$ cat config.mk
export PLATFORM = ihp-sg13g2
export DESIGN_NAME = bcd_seg7_display
export DESIGN_NICKNAME = d
export VERILOG_FILES = /design/src/rtl/bcd_seg7_display.sv
export SDC_FILE = /design/constraint.sdc
export NUM_CORES = 1
export LEC_CHECK = 0
export BUFFER_PORTS_ARGS = -buffer_cell sg13g2_buf_4
export CORE_ASPECT_RATIO = 1.75
export CORE_MARGIN = 22
export CORE_UTILIZATION = 38
export DETAILED_ROUTE_END_ITERATION = 12
export PLACE_DENSITY = 0.59
export SLEW_MARGIN = 10
export SYNTH_ARGS = -nofsm -noshare
export SYNTH_HDL_FRONTEND = slang
export SYNTH_SLANG_ARGS = --single-unit
$ cat constraint.sdc
create_clock -name clk -period 2.43 [get_ports clk]
set_input_delay 0.1215 -clock clk [delete_from_list [all_inputs] [get_ports clk]]
set_output_delay 0.1215 -clock clk [all_outputs]
set_load 0.005 [all_outputs]
$ cat src/rtl/bcd_seg7_display.sv
// Converts a 16-bit unsigned value to five BCD digits with a one-step-per-cycle
// double-dabble engine and scans them onto a 5-digit multiplexed 7-segment display.
module bcd_seg7_display #(
  parameter int SCAN_DIV       = 50000,
  parameter bit SEG_ACTIVE_LOW = 1'b1,
  parameter bit AN_ACTIVE_LOW  = 1'b1
) (
  input  logic        clk,
  input  logic        reset,
  input  logic [15:0] value,
  output logic [6:0]  seg,
  output logic [4:0]  an,
  output logic [19:0] bcd_out,
  output logic        busy
);

  typedef enum logic [1:0] {IDLE, CONV, LATCH} state_t;

  localparam int PW = (SCAN_DIV > 1) ? $clog2(SCAN_DIV) : 1;

  state_t      state;
  logic [15:0] last_value;
  logic [15:0] bin;
  logic [19:0] acc;
  logic [19:0] acc_adj;
  logic [3:0]  iter;

  logic [PW-1:0] prescale;
  logic [2:0]    digit_sel;

  logic [4:0] blank;
  logic [3:0] nib;
  logic       blank_sel;
  logic [4:0] onehot;
  logic [6:0] pattern;

  // Add-3 correction applied to every nibble before each shift.
  genvar gi;
  generate
    for (gi = 0; gi < 5; gi++) begin : g_adj
      assign acc_adj[4*gi +: 4] = (acc[4*gi +: 4] >= 4'd5) ? acc[4*gi +: 4] + 4'd3
                                                            : acc[4*gi +: 4];
    end
  endgenerate

  always_ff @(posedge clk or posedge reset) begin
    if (reset) begin
      state      <= IDLE;
      last_value <= '0;
      bin        <= '0;
      acc        <= '0;
      iter       <= '0;
      bcd_out    <= '0;
      busy       <= 1'b0;
    end else begin
      case (state)
        IDLE: begin
          if (value != last_value) begin
            bin        <= value;
            acc        <= '0;
            last_value <= value;
            busy       <= 1'b1;
            iter       <= '0;
            state      <= CONV;
          end
        end
        CONV: begin
          {acc, bin} <= {acc_adj, bin} << 1;
          iter       <= iter + 4'd1;
          if (iter == 4'd15) state <= LATCH;
        end
        LATCH: begin
          bcd_out <= acc;
          busy    <= 1'b0;
          state   <= IDLE;
        end
        default: state <= IDLE;
      endcase
    end
  end

  always_ff @(posedge clk or posedge reset) begin
    if (reset) begin
      prescale  <= '0;
      digit_sel <= '0;
    end else if (prescale == PW'(SCAN_DIV - 1)) begin
      prescale  <= '0;
      digit_sel <= (digit_sel == 3'd4) ? 3'd0 : digit_sel + 3'd1;
    end else begin
      prescale <= prescale + 1'b1;
    end
  end

  // A digit is blank when it and every more significant nibble are zero.
  assign blank[0] = 1'b0;
  generate
    for (gi = 1; gi < 5; gi++) begin : g_blank
      assign blank[gi] = (bcd_out[19:4*gi] == '0);
    end
  endgenerate

  always_comb begin
    nib       = 4'd0;
    blank_sel = 1'b0;
    onehot    = 5'b00000;
    case (digit_sel)
      3'd0: begin nib = bcd_out[3:0];   blank_sel = blank[0]; onehot = 5'b00001; end
      3'd1: begin nib = bcd_out[7:4];   blank_sel = blank[1]; onehot = 5'b00010; end
      3'd2: begin nib = bcd_out[11:8];  blank_sel = blank[2]; onehot = 5'b00100; end
      3'd3: begin nib = bcd_out[15:12]; blank_sel = blank[3]; onehot = 5'b01000; end
      3'd4: begin nib = bcd_out[19:16]; blank_sel = blank[4]; onehot = 5'b10000; end
      default: ;
    endcase
  end

  always_comb begin
    pattern = 7'b0000000;
    case (nib)
      4'd0: pattern = 7'b0111111;
      4'd1: pattern = 7'b0000110;
      4'd2: pattern = 7'b1011011;
      4'd3: pattern = 7'b1001111;
      4'd4: pattern = 7'b1100110;
      4'd5: pattern = 7'b1101101;
      4'd6: pattern = 7'b1111101;
      4'd7: pattern = 7'b0000111;
      4'd8: pattern = 7'b1111111;
      4'd9: pattern = 7'b1101111;
      default: pattern = 7'b0000000;
    endcase
    if (blank_sel) pattern = 7'b0000000;
  end

  assign seg = SEG_ACTIVE_LOW ? ~pattern : pattern;
  assign an  = AN_ACTIVE_LOW  ? ~onehot  : onehot;

endmodule

==> results of run 1 <==
## kinds of logic (layout without fill, tap and decap cells)
group,Yosys count,count (layout),synth area share
buffers and inverters,74,158,0.07403
XOR/XNOR,37,37,0.05843
flip-flops,98,98,0.5224
AO/OA/AOI/OAI,118,118,0.1239
AND/OR/NAND/NOR,143,143,0.1360
multiplexers,43,43,0.08528
## cell type report
type                            count  share of cell area
Clock buffer                       17             0.07091
Inverter                           34             0.01751
Sequential cell                    98              0.4543
Clock inverter                     14            0.007212
Timing Repair Buffer               93             0.09890
Multi-Input combinational cell    341              0.3511
## flip-flops by register name, summed over array words and instances, names as in the netlist
| signal | count |
|---|---|
| acc | 20 |
| bcd_out | 20 |
| bin | 16 |
| busy | 1 |
| digit_sel | 3 |
| iter | 4 |
| last_value | 16 |
| prescale | 16 |
| state | 2 |
## per-layer routing
layer | global-route usage | wire, um
Metal2 | 0.1466 | 8830
Metal5 | 0 | 0
Metal3 | 0.08014 | 6592
Metal4 | 0.001024 | 326
## worst max-delay path, delay by kind of cell (launching register included)
kind,cells,cell delay [ps]
DFF,1,230
and+or+nand+nor,4,550
buffers and inverters,3,440
AOI/OAI and AO/OA,1,60
muxes,1,180
## synthesized netlist by cell type (7+ instances only)
cell | instances | area [um2]
nor3_1 | 7 | 63.50
xnor2_1 | 17 | 246.8
inv_1 | 34 | 185.1
buf_1 | 21 | 152.4
nor2_1 | 27 | 196.0
nand3_1 | 9 | 81.65
and2_1 | 20 | 181.4
buf_2 | 9 | 81.65
a21o_1 | 8 | 101.6
nor2b_1 | 7 | 63.50
a22oi_1 | 22 | 238.7
dfrbpq_1 | 98 | 4801
xor2_1 | 20 | 290.3
nand2_1 | 41 | 297.6
nor4_1 | 10 | 108.9
mux2_1 | 41 | 743.9
o21ai_1 | 52 | 471.7
a21oi_1 | 36 | 326.6
## stage by stage
| stage | power [mW] | cell area, um2 | worst slack, ps | std cells | util |
|---|---|---|---|---|---|
| after floorplan | 4.217 | 9192 | 412.3 | 513 | - |
| after global placement | 4.703 | 9742 | 640.6 | 566 | 0.4075 |
| after detailed placement | 4.751 | 9742 | 606.1 | 566 | 0.4075 |
| after CTS | 6.270 | 10570 | 534.6 | 597 | 0.4420 |
| after global routing | 6.532 | 10570 | 373.1 | 597 | 0.4420 |
| final | 6.216 | 10570 | 554.2 | 597 | 0.4420 |
## report_power, final
group	internal (mW)	switching (mW)
Clock	1.00	0.499
Combinational	0.780	0.639
Sequential	2.94	0.355
## cells in the final DEF (no fill, tap or decap)
cell type,synthesis,routed
dfrbpq_1,98,98
o21ai_1,52,52
buf_4,2,50
inv_1,34,48
mux2_1,41,41
nand2_1,41,41
buf_1,21,39
a21oi_1,36,36
nor2_1,27,27
a22oi_1,22,22
xor2_1,20,20
and2_1,20,20
xnor2_1,17,17
buf_16,2,16
nor4_1,10,10
nand3_1,9,9
a21o_1,8,8
nor2b_1,7,7
nor3_1,7,7
nand2_2,5,5
buf_2,9,4
and4_1,3,3
nand2b_1,3,3
nand4_1,2,2
and3_1,2,2
nand3b_1,2,2
mux2_2,2,2
nor2b_2,1,1
or4_1,1,1
or2_1,1,1
and3_2,1,1
nor2_2,1,1
buf_8,6,1
## worst paths after layout
check | from | endpoint | slack, ps | cells past startpoint
min in group asynchronous | reset | prescale[15] | 230 | 2
worst min-delay path | value[15] | last_value[15] | 30 | 2
max in group asynchronous | reset | bcd_out[4] | 1530 | 5
worst min register to register | bin[2] | bin[2] | 280 | 2
worst max-delay path | digit_sel[1] | seg[3] | 550 | 9
worst max register to register | last_value[2] | acc[7] | 560 | 8
==> results.md, run 1 <==
Run status:
- The run finished, with violations left.
- The final reports fail on fanout limit.

Timing:
- The worst slew margin relative to its limit is 0.8301.
- The final period utilization is 0.7719.
- The number of max-fanout violations in the final report is 1.
- After layout, the minimum clock period comes to 1876 ps.
- The final-report max-slew violation count is 0.
- The number of hold-slack violations in the final timing report is 0.
- The final worst clock skew is 3.323 ps.
- The accumulated negative setup slack is 0 ps.
- Setup repair after global routing left no endpoint under its margin.
- The minimum hold slack is 31.39 ps.
- The actual slew at the worst max-slew pin is 425.9 ps.
- Timing would allow up to 0.5331 GHz.
- The total setup violations reported at the end of the flow is 0.

Global routing:
- The number of global-route vias before repair came to 3,811.
- The initial antenna violation count is 0.
- The first global-routing pass estimated 25,000 um of wire.
- Entering global routing, the biggest net connects 17 pins.
- After global routing the overflow that remains totals 0.
- For this run, the total global-route usage over all layers was measured as 0.05496.

Final layout:
- The final layout contains 603 nets.
- The diode insertion count for antenna repair is 0.
- Of the cells placed in the final design, the portion with a size suffix greater than 1 is 0.1357.
- Compared with the post-synthesis result, the final layout area differs by 14.96%.
- The sequential cell area is 4801 um2.
- Summing all multi-input logic gate instances after layout gives 3710 um2.
- After filler insertion, the fill cell instance count of the layout stands at 1,436.

Routing:
- The final routed wire length divided by cell count is 26.38 um.
- After detailed routing, the number of remaining DRC violations is 0.
- The number of routed nets with antenna violations is 0.
- Summing over every cut layer, the via total after detailed routing is 3,746.
- The first-pass iteration count of the detailed router is 4.
- The number of DRC markers in iteration 0 is 146.
- The via count normalized by instance count is 6.275.
- For this block, the routed nets add up to 15,750 um of wire.

Setup path:
- The data arrival time of the critical path is 1750 ps.
- Along the worst path, the maximum fanout reaches 8.
- STA classifies the critical path startpoint as a flip-flop.
- The start-to-end type of the worst setup path is reg2out.
- The slowest stage of the critical path is the dfrbpq_1 cell.
- The delay of the slowest cell on the worst path is 230 ps.
- The kind of end point of the critical path is an output port.
- The critical path goes through buf_1 > buf_1 > mux2_1 > nand2_1 > nand2_1 > or2_1 > o21ai_1 > nand3_1 > buf_4.
- The required time at the worst-slack endpoint is 2310 ps.

Clock tree:
- TritonCTS built the clock tree.
- The H-tree was split into 4 levels.
- Counting the buffers created by CTS gives 17.
- The number of gates given a new drive strength after cts is 0.
- The CTS root buffer is buf_8.
- The maximum number of buffers from clock root to sink is 2.
- CTS saw 98 sinks.
- The clock slew at the register clock pins of the worst setup and hold paths is 30 ps.
- In this run, post-CTS hold repair placed 0 buffers.
- The setup fix buffers added after clock tree synthesis is 0.
- For the worst-skew pair, the clock arrives at the later sink with an insertion delay of 290 ps.

Power:
- The leakage power total is 897.5 nW.
- The power per unit of standard cell area is 588.3 nW/um2.
- IR analysis of the VDD net gives a maximum drop of 8.622 mV.

Die:
- The number of primary I/O pins is 51.
- The die span in y is 249.7 um.
- The placement row count is 54.
- The initial utilization of the core area, before any placement, comes to 0.3845.
- The area of the core is 23,910 um2.
- The die extent in x is 161.6 um.
- The area of the die is 40,350 um2.
- The well tap count is 0.

Synth:
- The synthesized netlist cell count is 513.
- The sequential share of the synthesized area is 0.5224.
- In this run, synthesis produced a sequential element count of 98.
- Synthesis produced a netlist with a net count of 531.
- The post-synthesis instance area is 9192 um2.
- The count of different cell masters after synthesis is 33.
- The average footprint of a synthesized cell is 17.92 um2.
- The yosys synthesis warning count is 1.
- The dominant synthesized flop cell is dfrbpq_1.

Run:
- The number of maximum-capacitance constraint violations is 0.

Placed design:
- The sum of net half-perimeters after detailed placement is 12,100 um.
- The count of buffers inserted at the top-level ports is 50.
- The last weighted congestion value of the routability-driven placer is 0.5466.

Worst hold path:
- The class of the most critical hold timing path is in2reg.
No activity file was read; power rests on OpenSTA's default activity.
==> run 2: changes to the inputs <==
==> constraint.sdc (replaced) <==
create_clock -name clk -period 1.8 [get_ports clk]
set_input_delay 0.09 -clock clk [delete_from_list [all_inputs] [get_ports clk]]
set_output_delay 0.09 -clock clk [all_outputs]
set_load 0.005 [all_outputs]
==> results.md, run 2 (synthesis results as in run 1) <==
Setup path:
- The launching element type of the critical path was a primary input (was flip-flop).
- The maximum fanout along the worst path is 8 (unchanged).
- The data arrival time of the critical path is 1870 ps (was 1750 ps).
- The kind of end point of the critical path is a flip-flop (was output port).
- The internal reg-to-reg setup slack is 130 ps (was 560 ps).
- The required time at the worst-slack endpoint came to 1960 ps (was 2310 ps).
- The start-to-end type of the worst setup path is in2reg (was reg2out).
- The depth of the worst register-to-register path is 8 (unchanged).

Timing:
- The accumulated negative setup slack was 0 ps (unchanged).
- The number of hold-slack violations in the final timing report is 0 (unchanged).
- Derived from the worst setup path, the maximum achievable clock frequency is 0.5856 GHz.
- The total setup violations reported at the end of the flow is 0 (unchanged).
- The worst slew margin relative to its limit is 0.8112 (was 0.8301).
- The time the worst path needs with I/O delays and setup is 1708 ps.
- The actual slew at the worst max-slew pin is 473.3 ps (was 425.9 ps).
- The final-report max-slew violation count is 0 (unchanged).
- The number of max-fanout violations in the final report came to 1 (unchanged).
- The final worst clock skew is 4.962 ps (was 3.323 ps).
- Setup repair after global routing missed its margin: false (unchanged).
- The minimum hold slack is 34.29 ps (was 31.39 ps).
- The final period utilization is 0.9486.

Final layout:
- The relative area change from synthesis to final layout is 19.32% (was 14.96%).
- The number of nets at the end of the flow is 632 (was 603).
- The number of fillers in the final layout is 1,419 (was 1,436).
- The final instance area is 10,970 um2 (was 10,570 um2).
- Top library cells by usage in the layout, fill and taps aside: 96 x dfrbpq_1, 52 x o21ai_1, 52 x buf_4, 48 x buf_1, 47 x inv_1 (was 98 x dfrbpq_1, 52 x o21ai_1, 50 x buf_4, 48 x inv_1).
- The commonest non-fill, non-tap cell in the layout is dfrbpq_1 (unchanged).
- The fraction of layout instances using a drive strength above 1 is 0.1486 (was 0.1357).
- Registers with the highest flip-flop counts: acc x20, bcd_out x20 (unchanged).
- The diode insertion count for antenna repair was 0 (unchanged).

Global routing:
- The final global-route overflow total is 0 (unchanged).
- The initial antenna violation count was 0 (unchanged).
- The all-layer global routing usage is 0.05671 (was 0.05496).
- The number of global-route vias before repair was 4,013 (was 3,811).
- The maximum number of pins on one net before global-route repair is 17 (unchanged).
- The wire length of the first global-routing pass was 26,140 um (was 25,000 um).

Clock tree:
- The CTS root buffer is buf_8 (unchanged).
- The clock sink count is 98 (unchanged).
- The clock slew at the register clock pins of the worst setup and hold paths was 30 ps (about the same).
- The total clock buffers created by CTS is 17 (unchanged).
- The source-to-sink clock delay at the later pin of the worst-skew pair is 290 ps (about the same).
- The H-tree depth is 4 (unchanged).
- The maximum number of buffers from clock root to sink is 2 (unchanged).
- The TritonCTS clock tree is built (unchanged).

Die:
- The placement row count came to 54 (unchanged).
- The initial standard-cell utilization of the core is 0.3845 (unchanged).
- The well tap count is 0 (unchanged).
- The area of the core is 23,910 um2 (unchanged).
- The die extent in x came to 161.6 um (unchanged).
- The number of primary I/O pins was 51 (unchanged).
- The area of the die is 40,350 um2 (unchanged).
- The die span in y is 249.7 um (unchanged).

Routing:
- The number of routed nets with antenna violations is 0 (unchanged).
- The total DRC errors in the routed layout is 0 (unchanged).
- The Metal3 wire length is 6553 um (was 6592 um).
- The length of routed wiring on Metal2 is 9292 um (was 8830 um).
- The final routed wire length divided by cell count came to 25.62 um (was 26.38 um).
- The via count normalized by instance count is 6.176 (was 6.275).
- The total wire length came to 16,040 um (was 15,750 um).
- The first-pass iteration count of the detailed router was 4 (unchanged).
- The number of DRC markers in iteration 0 is 238 (was 146).
- The via count is 3,866 (was 3,746).
- The length of routed Metal4 wiring is 193 um (was 326 um).

Power:
- The proportion of power drawn by the clock network was 0.238 (was 0.242).
- The internal power is 6.421 mW (was 4.723 mW).
- The relative contribution of combinational cells to total power is 0.236 (was 0.228).
- The highest ir drop seen on vdd is 10.53 mV (was 8.622 mV).
- The fraction of power consumed by sequential logic was 0.526 (was 0.530).
- The fraction of power spent switching nets is 0.2405 (was 0.2401).
- The power per unit of standard cell area is 770.9 nW/um2 (was 588.3 nW/um2).
- The leakage power total came to 880.6 nW (was 897.5 nW).
- The power dissipated by switching net loads is 2.033 mW (was 1.492 mW).

Placed design:
- The last weighted congestion value of the routability-driven placer came to 0.5505 (was 0.5466).
- The area after detailed placement was 9787 um2 (was 9742 um2).
- The sum of net half-perimeters after detailed placement is 12,280 um (was 12,100 um).
- The count of buffers inserted at the top-level ports is 50 (unchanged).

Worst hold path:
- The class of the most critical hold timing path is in2reg (unchanged).
- The cell depth of the worst min-delay path is 2 (unchanged).

Run:
- The number of maximum-capacitance constraint violations is 0 (unchanged).

Run status:
- Failing checks: fanout limit (unchanged).
- Run status: finished, violations left (unchanged).
run 2: worst max-delay path, cell delays in order:
cell	delay, ps
dlygate4sd3_1	360
buf_4	80
xor2_1	90
nor4_1	260
nand4_1	260
o21ai_1	230
buf_2	180
buf_1	170
nand2_1	80
o21ai_1	50
run 2: power groups by stage:
| stage | Clock (mW) | Sequential, mW | Combinational [mW] |
|---|---|---|---|
| final | 2.01 | 4.45 | 2.00 |
| after global routing | 2.13 | 4.53 | 2.24 |
| after CTS | 2.05 | 4.46 | 2.01 |
| after detailed placement | 0 | 4.48 | 1.95 |
| after global placement | 0 | 4.46 | 1.90 |
| after floorplan | 0 | 4.24 | 1.44 |
run 2: final timing paths:
path,endpoint,from
setup / recovery,bin[11],value[12]
hold / removal,last_value[2],value[2]
setup reg to reg,bin[11],last_value[2]
hold reg to reg,bin[14],bin[14]
max in group asynchronous,bin[8],reset
min in group asynchronous,bcd_out[9],reset
run 2: stage by stage:
step           instances  power [mW]  worst slack [ps]  utilization
6_report             626       8.455             92.45       0.4588
3_5_place_dp         570       6.427             106.8       0.4094
3_3_place_gp         570       6.356             224.3       0.4094
4_1_cts              621       8.513             19.84       0.4558
5_1_grt              626       8.898             15.16       0.4588
2_1_floorplan        513       5.683             537.6            -
run 2: what timing repair did:
item	in CTS	in global routing
pin swaps	2	4
hold buffers	15	0
endpoints found under the hold margin	17	0
gates resized for setup	1	9
setup buffers	5	5
setup endpoints to repair	3	18
run 2: layout make-up:
cell class	instances	area, um2	area share
repair buffers	122	1426	0.1300
clock buffers	17	749.3	0.06832
flip-flops and latches	98	4805	0.4380
multi-input cells	341	3725	0.3396
clock inverters	14	76.20	0.006948
inverters	34	186.9	0.01704
run 2: routing by layer:
layer | vias up | part of all wire | track usage
Metal1 | 2029 | - | -
Metal2 | 1785 | 0.58 | 0.1552
Metal3 | 52 | 0.41 | 0.08049
Metal4 | 0 | 0.012 | 0
Metal5 | - | 0 | 0
